<file path="config.mk">
export PLATFORM = asap7
export DESIGN_NAME = bus_master_agent
export DESIGN_NICKNAME = d
export VERILOG_FILES = /design/src/rtl/bus_master_agent.sv
export SDC_FILE = /design/constraint.sdc
export NUM_CORES = 1
export LEC_CHECK = 0
export BUFFER_PORTS_ARGS = -buffer_cell BUFx2_ASAP7_75t_R
export CORE_UTILIZATION = 35
export CORNER = BC
export CTS_BUF_LIST = BUFx8_ASAP7_75t_R
export DETAILED_ROUTE_END_ITERATION = 8
export GPL_ROUTABILITY_DRIVEN = 0
export MAX_ROUTING_LAYER = M5
export RECOVER_POWER = 50
export SYNTH_ARGS = -nofsm -noshare
export SYNTH_HDL_FRONTEND = slang
export SYNTH_SLANG_ARGS = --single-unit
</file>
<file path="constraint.sdc">
# times in ps, capacitances in fF
create_clock -name clk -period 570 [get_ports clk]
set_input_delay 114 -clock clk [delete_from_list [all_inputs] [get_ports clk]]
set_output_delay 114 -clock clk [all_outputs]
set_load 0.5 [all_outputs]
</file>
<file path="src/rtl/bus_master_agent.sv">
// Requester-side agent for a round-robin bus arbiter: queues write-burst commands
// and drives each burst beat by beat once the arbiter grants the bus.
module bus_master_agent #(
  parameter int ADDR_WIDTH    = 16,
  parameter int DATA_WIDTH    = 32,
  parameter int FIFO_DEPTH    = 4,
  parameter int GRANT_TIMEOUT = 15
) (
  input  logic                  clk,
  input  logic                  reset_n,
  input  logic                  cmd_valid,
  output logic                  cmd_ready,
  input  logic [ADDR_WIDTH-1:0] cmd_addr,
  input  logic [2:0]            cmd_len,
  input  logic                  wdata_valid,
  input  logic [DATA_WIDTH-1:0] wdata,
  output logic                  wdata_ready,
  output logic                  req,
  input  logic                  grant,
  output logic                  bus_valid,
  output logic [ADDR_WIDTH-1:0] bus_addr,
  output logic [DATA_WIDTH-1:0] bus_data,
  output logic                  bus_last,
  input  logic                  bus_ack,
  output logic                  busy,
  output logic                  burst_done,
  output logic                  timeout_err
);

  localparam int PTR_W = $clog2(FIFO_DEPTH);
  localparam int TO_W  = $clog2(GRANT_TIMEOUT + 1);
  localparam logic [TO_W-1:0]  TO_LAST = TO_W'(GRANT_TIMEOUT - 1);
  localparam logic [TO_W-1:0]  TO_ONE  = TO_W'(1);
  localparam logic [PTR_W:0]   PTR_ONE = (PTR_W + 1)'(1);

  typedef enum logic [1:0] {IDLE, REQ, BURST, RELEASE} state_t;

  logic [ADDR_WIDTH-1:0] fifo_addr [FIFO_DEPTH];
  logic [2:0]            fifo_len  [FIFO_DEPTH];
  logic [PTR_W:0]        wr_ptr, rd_ptr;
  logic                  empty, full, push, pop;
  logic [ADDR_WIDTH-1:0] head_addr;
  logic [2:0]            head_len;

  state_t          state, state_next;
  logic [2:0]      beat_cnt, beat_next;
  logic [TO_W-1:0] to_cnt, to_next;
  logic            req_next, done_next, terr_next, beat_fire;

  // Extra pointer bit distinguishes full from empty when the indices match.
  assign empty     = (wr_ptr == rd_ptr);
  assign full      = (wr_ptr[PTR_W] != rd_ptr[PTR_W]) &&
                     (wr_ptr[PTR_W-1:0] == rd_ptr[PTR_W-1:0]);
  assign cmd_ready = !full;
  assign push      = cmd_valid && cmd_ready;
  assign head_addr = fifo_addr[rd_ptr[PTR_W-1:0]];
  assign head_len  = fifo_len[rd_ptr[PTR_W-1:0]];

  always_ff @(posedge clk) begin
    if (push) begin
      fifo_addr[wr_ptr[PTR_W-1:0]] <= cmd_addr;
      fifo_len[wr_ptr[PTR_W-1:0]]  <= cmd_len;
    end
  end

  always_ff @(posedge clk) begin
    if (!reset_n) begin
      wr_ptr <= '0;
      rd_ptr <= '0;
    end else begin
      if (push) wr_ptr <= wr_ptr + PTR_ONE;
      if (pop)  rd_ptr <= rd_ptr + PTR_ONE;
    end
  end

  assign bus_valid   = (state == BURST) && grant && wdata_valid;
  assign bus_addr    = head_addr + ADDR_WIDTH'(beat_cnt);
  assign bus_data    = wdata;
  assign bus_last    = bus_valid && (beat_cnt == head_len);
  assign beat_fire   = bus_valid && bus_ack;
  assign wdata_ready = beat_fire;
  assign busy        = !empty || (state != IDLE);

  always_ff @(posedge clk) begin
    if (!reset_n) begin
      state       <= IDLE;
      req         <= 1'b0;
      beat_cnt    <= '0;
      to_cnt      <= '0;
      burst_done  <= 1'b0;
      timeout_err <= 1'b0;
    end else begin
      state       <= state_next;
      req         <= req_next;
      beat_cnt    <= beat_next;
      to_cnt      <= to_next;
      burst_done  <= done_next;
      timeout_err <= terr_next;
    end
  end

  // RELEASE re-requests directly when work is pending so the req gap is one cycle.
  always_comb begin
    state_next = state;
    req_next   = req;
    beat_next  = beat_cnt;
    to_next    = to_cnt;
    done_next  = 1'b0;
    terr_next  = 1'b0;
    pop        = 1'b0;
    case (state)
      IDLE: begin
        if (!empty) begin
          state_next = REQ;
          req_next   = 1'b1;
          to_next    = '0;
        end
      end
      REQ: begin
        if (grant) begin
          state_next = BURST;
          beat_next  = '0;
          to_next    = '0;
        end else if (to_cnt == TO_LAST) begin
          state_next = RELEASE;
          req_next   = 1'b0;
          terr_next  = 1'b1;
          to_next    = '0;
        end else begin
          to_next = to_cnt + TO_ONE;
        end
      end
      BURST: begin
        if (beat_fire) begin
          if (beat_cnt == head_len) begin
            pop        = 1'b1;
            done_next  = 1'b1;
            state_next = RELEASE;
            req_next   = 1'b0;
            beat_next  = '0;
          end else begin
            beat_next = beat_cnt + 3'd1;
          end
        end
      end
      RELEASE: begin
        if (!empty) begin
          state_next = REQ;
          req_next   = 1'b1;
          to_next    = '0;
        end else begin
          state_next = IDLE;
        end
      end
      default: state_next = IDLE;
    endcase
  end

endmodule

</file>
==> results.ini, run 1 <==
[routing]
ant_nets=0
routedWlPerCell_um=1.88
wl_mm=1.29
drc_errors=0
drtIter0Drc=118
drtPass1Iterations=3
vias=4496
vias_per_cell=6.55

[worst_setup_path]
critPathMaxFanout=37
cpPeakStageDelay_ps=86
start_kind=flip-flop
endpoint_kind=output port
crit_slowest_cell=DFFHQNx2
path_class=flip-flop to output port
cp.arrival_ps=371
worstPathRequired_ps=456
crit_chain=BUFx3 -> NAND2x1 -> OA211x2 -> NOR2x1 -> FAx1 -> MAJx2 -> AND4x1 -> XOR2x2 -> BUFx2

[clocking]
clock_latency_ps=43
cts_hold_buf=0
cts.htree.levels=3
clkTransAtPathRegs_ps=15
post_cts_resized=0
cts_num_sinks=96
cts_tree=built
cts_root_buf=BUFx8
cts_buffer_depth=2
cts_buffers=9
cts_setup_buffers=0

[timing]
tns_ps=0
hold_viol_final=0
finalCritPeriodShare_pct=85.0
drv_slew=0
fin_crit_ps=485
rsz0062_at_grt=false
fmax_ghz=2.06
worst_pin_slew_ps=264
finClkSkew_ps=2.96
finalSetupViolations=0
relSlewSlack_pct=17.6

[global_route]
grt.total_usage_pct=7.86
grt_pass1_wl_mm=2.08
first_global_vias=4228
grt_overflow_total=0
grt_use_m2_pct=13.8
grt_max_degree=39
use_m3_pct=11.6
use_m4_pct=2.52
grt-busiest-layer=M2

[run]
cap_violations=0

[cells_and_area]
filler_cell_count=966
layout_common_cells=95 x DFFHQNx1, 93 x AO21x1, 84 x NOR2x1
regArea_um2=28.0
final_common_cell=DFFHQNx1
fin_nets=635
multi_input_area_um2=37.0
drive_above_1_share_pct=29.7
area_growth_pct=5.56
post_layout_nonfiller_instances=686
diodes=0

[logic_synthesis]
yosys.area.top_type=DFFHQNx1
synth.ff_latch_count=96
synth_nets=634
synth_top_cell_area_share_pct=38.7
syn_avg_cell_area_um2=0.126
ys_top_cells_by_area=DFFHQNx1 39%, AO21x1 11%, NOR2x1 10%
yosys_warnings=1
ys_types=34
netlist_area_um2=72.4
syn_inst=576
ys_seq_area_share_pct=38.7

[floorplan]
initial_core_util_pct=36.0
core_um2=201
die-height_um=16.4
ios=113
die_width_um=16.4
dieArea_um2=268
rows=52

[placed_design]
portBuffers=48
hpwl_um=899
place_inst=670

[worst_hold_path]
hp-class=flip-flop to flip-flop

[power]
vdd.ir_drop.worst_uv=2560
leakage_nw=46.8
power_density_nw_per_um2=12000

[run_status]
status=completed

-- worst max-delay path, delay by kind of cell, from the launching register on --
family,cells,cell delay [ps]
compound gates,1,24
xor+xnor,1,26
fa+ha+maj,2,58
buf+inv,2,62
flops,1,86
simple gates,3,52
-- metrics by stage --
step | setup slack, ps | utilization (%) | power (mW) | cell area [um^2] | hold WS (ps)
CTS | 95.3 | 38.0 | 0.925 | 76.4 | 45.8
finish | 85.4 | 38.0 | 0.920 | 76.4 | 45.6
global placement | 145 | 36.7 | 0.737 | 73.8 | 45.4
floorplan | 229 | - | 0.704 | 72.4 | 44.1
global route | 76.4 | 38.0 | 0.951 | 76.4 | 46.4
detailed placement | 143 | 36.7 | 0.740 | 73.8 | 45.3
-- sequential cells by signal, summed over array words and instances, names as in the netlist, named ones only --
signal / flops
beat_cnt: 3
burst_done: 1
fifo_addr: 64
fifo_len: 12
rd_ptr: 3
req: 1
state: 2
timeout_err: 1
to_cnt: 4
wr_ptr: 3
-- cell type report --
class | instances | area share [%]
sequential | 96 | 36.7
timing repair buffer | 53 | 5.11
clock inverter | 5 | 0.897
inverter | 42 | 2.44
tap | 104 | 3.97
multi-input combinational | 375 | 48.4
clock buffer | 11 | 2.52
-- kinds of logic (layout without fill, tap and decap cells) --
| group | count (synthesis) | after routing | share of synthesized area (%) |
|---|---|---|---|
| flip-flops | 96 | 96 | 38.7 |
| AO/OA/AOI/OAI | 157 | 157 | 21.7 |
| XOR/XNOR | 23 | 23 | 5.18 |
| AND/OR/NAND/NOR | 192 | 192 | 23.6 |
| buffers and inverters | 105 | 111 | 10.2 |
| adder cells (fa/ha/maj) | 3 | 3 | 0.645 |
-- layer usage --
metal / part of all wire, % / wire length, um
M7: 0 / 0
M6: 0 / 0
M5: 3.2 / 41
M4: 7.7 / 99
M3: 46 / 597
M2: 43 / 552
-- Yosys cell counts (all sizes together) --
master and n:
AND2 25, AND3 17, AND4 8, AO21 94
AO22 1, AOI21 5, AOI211 1, BUF 63
DFFHQN 96, FA 1, INV 42, MAJ 2
NAND2 30, NOR2 84, NOR3 2, OA21 9
OA211 27, OA22 1, OA221 1, OAI21 18
OR2 15, OR3 10, OR4 1, XNOR2 11
XOR2 12
-- power by group --
part           switching [mW]  total, mW  leakage, nW  internal [mW]
Sequential             0.0655      0.465         14.9          0.399
Clock                  0.0959      0.189         2.03         0.0935
Combinational           0.109      0.266         29.8          0.157
Total                   0.270      0.920         46.8          0.650
-- worst paths after layout --
| check | from | end | slack, ps | cells past startpoint |
|---|---|---|---|---|
| worst max-delay path | flip-flop | bus_addr[10] | 85 | 9 |
| worst min-delay path | req$_SDFFE_PN0P_ | req$_SDFFE_PN0P_ | 46 | 2 |
| worst max register to register | wr_ptr[0]$_SDFFE_PN0P_ | fifo_addr[1][7]$_DFFE_PP_ | 273 | 6 |
| worst min register to register | req$_SDFFE_PN0P_ | req$_SDFFE_PN0P_ | 46 | 2 |
Power figures use the tool's default switching activity.
==> inputs of run 2 (changes only) <==
Settings changed: ABC_AREA from default to 1.
==> run 2 against run 1 <==
Effect of this change:
- critical path type unchanged
- power increased by 0.96%
- highest routed layer unchanged
- clock skew about the same
- utilization decreased by 0.74 points
==> results.ini, run 2 <==
[routing]
routedWlPerCell_um=1.84  ; -2.1%
drt-m2-wl_um=648  ; +17%
ant_nets=0  ; unchanged
drtPass1Iterations=3  ; unchanged
drtIter0Drc=99  ; -16%
wl_m4_um=100  ; +1.0%
route.m3.wl_um=599  ; +0.34%
wl_mm=1.41  ; +8.9%
vias=4956  ; +10%
drc_errors=0  ; unchanged
vias_per_cell=6.50  ; -0.89%

[floorplan]
ios=113  ; unchanged
die_width_um=17.1  ; +4.6%
dieArea_um2=294  ; +9.5%
die-height_um=17.1  ; +4.6%
rows=55  ; +5.8%
initial_core_util_pct=35.9  ; -0.17 points
core_um2=224  ; +11%

[placed_design]
pre_cts_ws_ps=172  ; +29.5 ps
hpwl_mm=1.01  ; +13%
portBuffers=48  ; unchanged
place_inst=747  ; +11%

[logic_synthesis]
synth_ff_type=DFFHQNx1
yosys_warnings=1  ; unchanged
syn_avg_cell_area_um2=0.124  ; -1.6%
synth.ff_latch_count=96  ; unchanged
netlist_area_um2=80.2  ; +11%
synth_nets=707  ; +12%
async_flop_share_pct=0  ; unchanged
yosysMostFrequentCell=DFFHQNx1
ys_seq_area_share_pct=34.9  ; -3.8 points
syn_inst=649  ; +13%
yosys.area.top_type=DFFHQNx1
ys_types=34  ; unchanged
yosys-top-cells-count=96 x DFFHQNx1, 88 x NOR2x1, 81 x NAND2x1
ys_top_cells_by_area=DFFHQNx1 35%, NOR2x1 9.6%, NAND2x1 8.8%
synth_top_cell_area_share_pct=34.9  ; -3.8 points

[global_route]
grt_pass1_wl_mm=2.28  ; +9.8%
grt.total_usage_pct=7.75  ; -0.12 points
grt_max_degree=50  ; +28%
grt_overflow_total=0  ; unchanged
first_global_vias=4635  ; +9.6%

[timing]
drv_slew=0  ; unchanged
finalSetupViolations=0  ; unchanged
relSlewSlack_pct=54.9  ; +37 points
fin_crit_ps=443  ; -41.1 ps
worst_pin_slew_ps=144  ; -119 ps
fmax_ghz=2.25  ; +9.3%
rsz0062_at_grt=false
finClkSkew_ps=2.96  ; -0.00182 ps
tns_ps=0  ; unchanged
setup_slack_ps=127  ; +41.1 ps
finalCritPeriodShare_pct=77.8  ; -7.2 points
hold_viol_final=0  ; unchanged

[cells_and_area]
layout_common_cells=96 x DFFHQNx1, 88 x NOR2x1, 82 x NAND2x1
largest_reg_flops=64  ; unchanged
drive_above_1_share_pct=26.2  ; -3.5 points
fin_nets=706  ; +11%
area_growth_pct=3.98
filler_cell_count=1085  ; +12%
final_util_pct=37.3  ; -0.74 points
post_layout_nonfiller_instances=763  ; +11%
diodes=0  ; unchanged
final_common_cell=DFFHQNx1

[worst_setup_path]
cp.arrival_ps=329  ; -41 ps
ff2ff_setup_slack_ps=279  ; +6 ps
path_class=flip-flop to output port
endpoint_kind=output port
start_kind=flip-flop
critPathMaxFanout=36  ; -2.7%
worstPathRequired_ps=456  ; about the same

[run]
cap_violations=0  ; unchanged

[worst_hold_path]
hp-class=flip-flop to flip-flop

[clocking]
post_cts_resized=0  ; unchanged
cts_buffer_depth=2  ; unchanged
cts_hold_buf=0  ; unchanged
cts_tree=built
clkTransAtPathRegs_ps=15  ; about the same
cts_setup_buffers=0  ; unchanged
cts_root_buf=BUFx8
clock_latency_ps=43  ; about the same
cts_buffers=9  ; unchanged
cts.htree.levels=3  ; unchanged
cts_num_sinks=96  ; unchanged

[power]
power_density_nw_per_um2=11100  ; -7.5%
leakage_nw=50.7  ; +8.3%
vdd.ir_drop.worst_uv=2130  ; -17%

[run_status]
status=completed

[run 2: cell types whose count changed after synthesis, moves of 8 or more]
cell	previous run	this run
OA211x2	27	0
AOI21x1	5	21
INVx1	41	66
OR2x2	15	2
OA21x2	9	54
NAND2x1	30	81
AND2x2	25	15
AND4x1	8	0
OAI21x1	18	29
OAI22x1	0	10
AO21x1	93	55
[run 2: final cells by class]
type | instances | area, um^2 | share of cell area [%]
Clock buffer | 9 | 1.57 | 1.89
Clock inverter | 7 | 1.09 | 1.31
Inverter | 72 | 3.28 | 3.93
Multi-Input combinational cell | 416 | 42.4 | 50.8
Sequential cell | 96 | 28.0 | 33.6
Tap cell | 110 | 3.21 | 3.84
Timing Repair Buffer | 53 | 3.88 | 4.65
[run 2: cell families after synthesis]
family | share of synthesized area (%)
buffers and inverters | 12.1
AO/OA/AOI/OAI | 23.4
AND/OR/NAND/NOR | 25.7
XOR/XNOR | 3.63
adder cells (fa/ha/maj) | 0.254
flip-flops | 34.9
[run 2: worst max-delay path, cell delays in order (launching register included)]
cell and delay [ps]:
DFFHQNx1 75, INVx5 43, AO21x1 28, OAI22x1 21, NOR2x2 18, AND2x2 22
NAND2x1 12, NOR2x2 15, AND2x2 22, NOR2x2 7, BUFx2 13
[run 2: power breakdown]
| part | total, mW | switching, mW | internal (mW) |
|---|---|---|---|
| combinational | 0.316 | 0.155 | 0.161 |
| sequential | 0.431 | 0.0571 | 0.374 |
| clock | 0.182 | 0.101 | 0.0808 |
[run 2: final timing paths]
path,startpoint,endpoint,cells past startpoint
setup / recovery,flip-flop,bus_addr[13],10
hold / removal,req$_SDFFE_PN0P_,req$_SDFFE_PN0P_,3
setup reg to reg,rd_ptr[0]$_SDFFE_PN0P_,fifo_addr[2][7]$_DFFE_PP_,10
hold reg to reg,req$_SDFFE_PN0P_,req$_SDFFE_PN0P_,3
[run 2: layer usage]
metal	track usage (%)	share of wire (%)	vias up
M1	-	-	2027
M6	-	0	0
M4	2.31	7.1	104
M2	14.5	46	2655
M7	-	0	-
M5	2.06	4.1	0
M3	10.5	43	170
[run 2: per-stage QoR]
step	instance area (um^2)	total power [mW]	hold WS, ps
6_report	83.4	0.929	44.4
5_1_grt	83.4	0.961	46.1
4_1_cts	83.6	0.935	44.4
3_5_place_dp	81.0	0.758	43.6
3_3_place_gp	81.0	0.755	43.1
2_1_floorplan	80.2	0.721	41.5
==> inputs of run 3 (changes only) <==
Clock period 570 ps to 460 ps, I/O delays scaled along.
==> run 3 against run 2 <==
Effect of this change:
- cell count is the same
- critical path depth unchanged
- sequential share of layout area increased by 0.18 points
- die area stayed put
- largest cell class unchanged
- combinational power increased by 24%
- largest power group unchanged
- critical endpoint is now bus_addr[12]
- via count decreased by 3.3%
- global-route usage about the same
- final area shrank 0.52%
==> results.ini, run 3 (synthesized netlist as in run 2, its figures left out) <==
[clocking]
cts_buffers=9  ; unchanged
post_cts_resized=0  ; unchanged
cts_root_buf=BUFx8
clock_latency_ps=42  ; about the same
cts.htree.levels=3  ; unchanged
cts_buffer_depth=2  ; unchanged
cts_setup_buffers=0  ; unchanged
cts_tree=built
cts_hold_buf=0  ; unchanged
cts_num_sinks=96  ; unchanged
clkTransAtPathRegs_ps=14  ; about the same

[floorplan]
ios=113  ; unchanged
rows=55  ; unchanged
die-height_um=17.1  ; unchanged
die_width_um=17.1  ; unchanged
dieArea_um2=294  ; unchanged
core_um2=224  ; unchanged
initial_core_util_pct=35.9  ; unchanged

[routing]
vias_per_cell=6.28  ; -3.3%
ant_nets=0  ; unchanged
wl_mm=1.40  ; -0.57%
drt-m2-wl_um=624  ; -3.7%
wl_m4_um=101  ; +1.0%
drc_errors=0  ; unchanged
route.m3.wl_um=623  ; +4.0%
vias=4790  ; -3.3%
drtIter0Drc=72  ; -27%
routedWlPerCell_um=1.83  ; -0.57%
drtPass1Iterations=4  ; +1

[worst_hold_path]
hp-class=flip-flop to flip-flop

[timing]
fmax_ghz=2.34
drv_slew=0  ; unchanged
worst_pin_slew_ps=154  ; +9.30 ps
fin_crit_ps=427
finalCritPeriodShare_pct=92.8
tns_ps=0  ; unchanged
rsz0062_at_grt=false
relSlewSlack_pct=52.0  ; -2.9 points
finClkSkew_ps=2.69  ; -0.273 ps
hold_viol_final=0  ; unchanged
finalSetupViolations=0  ; unchanged

[worst_setup_path]
critPathMaxFanout=36  ; unchanged
cp.arrival_ps=335  ; +6 ps
endpoint_kind=output port
start_kind=flip-flop
worstPathRequired_ps=368  ; -88 ps
path_class=flip-flop to output port

[global_route]
grt_pass1_wl_mm=2.29  ; +0.31%
grt_overflow_total=0  ; unchanged
grt.total_usage_pct=7.71  ; -0.039 points
grt_max_degree=50  ; unchanged
first_global_vias=4592  ; -0.93%

[power]
leakage_nw=50.7  ; +0.12%
vdd.ir_drop.worst_uv=2790  ; +31%
power_density_nw_per_um2=13800  ; +24%

[cells_and_area]
drive_above_1_share_pct=26.2  ; unchanged
filler_cell_count=1096  ; +1.0%
post_layout_nonfiller_instances=763  ; unchanged
final_common_cell=DFFHQNx1
area_growth_pct=3.43
diodes=0  ; unchanged
regArea_um2=28.0  ; unchanged
final_util_pct=37.1  ; -0.20 points
multi_input_area_um2=42.4  ; unchanged
fin_nets=706  ; unchanged
largest_reg_flops=64  ; unchanged
layout_common_cells=96 x DFFHQNx1, 88 x NOR2x1, 82 x NAND2x1

[run]
cap_violations=0  ; unchanged

[run_status]
status=completed

[placed_design]
portBuffers=48  ; unchanged
hpwl_mm=1.07  ; +5.2%
place_inst=747  ; unchanged

-- run 3: cell types whose count changed in the layout (fill, tap and decap cells not counted) --
cell	delta
INVx3	+1
CKINVDCx5p33	-1
INVx2	+1
BUFx2	-4
INVx6	-2
BUFx8	+1
CKINVDCx6p67	-1
INVx5	+1
BUFx3	+4
-- run 3: stage by stage --
step | total power, mW | worst slack (ps) | hold WS, ps | instance area (um^2)
after floorplan | 0.893 | 151 | 41.5 | 80.2
after global placement | 0.936 | 89.6 | 43.1 | 81.0
after detailed placement | 0.941 | 85.4 | 43.5 | 81.0
after CTS | 1.15 | 37.7 | 43.9 | 83.1
after global routing | 1.18 | 21.2 | 45.7 | 83.0
final | 1.14 | 33.0 | 43.5 | 83.0
-- run 3: where the power goes --
part / leakage (nW) / total [mW] / internal [mW] / switching (mW)
combinational: 34.5 / 0.391 / 0.200 / 0.192
sequential: 14.4 / 0.536 / 0.464 / 0.0718
clock: 1.80 / 0.216 / 0.104 / 0.111
total: 50.7 / 1.14 / 0.768 / 0.375
-- run 3: path summary, 6_finish.rpt --
| check | startpoint | to | slack (ps) | depth (start not counted) |
|---|---|---|---|---|
| setup / recovery | flip-flop | bus_addr[12] | 33 | 10 |
| hold / removal | to_cnt[2]$_SDFFE_PN0P_ | to_cnt[2]$_SDFFE_PN0P_ | 44 | 1 |
| setup reg to reg | rd_ptr[1]$_SDFFE_PN0P_ | fifo_addr[2][8]$_DFFE_PP_ | 144 | 10 |
| hold reg to reg | to_cnt[2]$_SDFFE_PN0P_ | to_cnt[2]$_SDFFE_PN0P_ | 44 | 1 |
-- run 3: final cells by class --
class | instances | area share, %
clock buffers | 10 | 2.11
clock inverters | 6 | 0.509
inverters | 72 | 3.95
multi-input cells | 416 | 51.1
flip-flops and latches | 96 | 33.7
well taps | 110 | 3.87
repair buffers | 53 | 4.74
-- run 3: worst max-delay path: stages, from the launching register on --
cell	delay, ps
DFFHQNx1	73
INVx5	41
AO21x1	29
OAI22x1	23
NOR2x2	19
AND2x2	23
NAND2x1	12
NOR2x2	15
AND2x2	21
NOR2x2	7
BUFx2	13
-- run 3: layer usage --
layer	up-vias	global-route usage [%]	share of wire [%]
M1	2025	-	-
M6	0	-	0
M2	2500	14.2	45
M3	161	10.8	45
M5	0	1.90	3.5
M7	-	-	0
M4	104	2.26	7.2
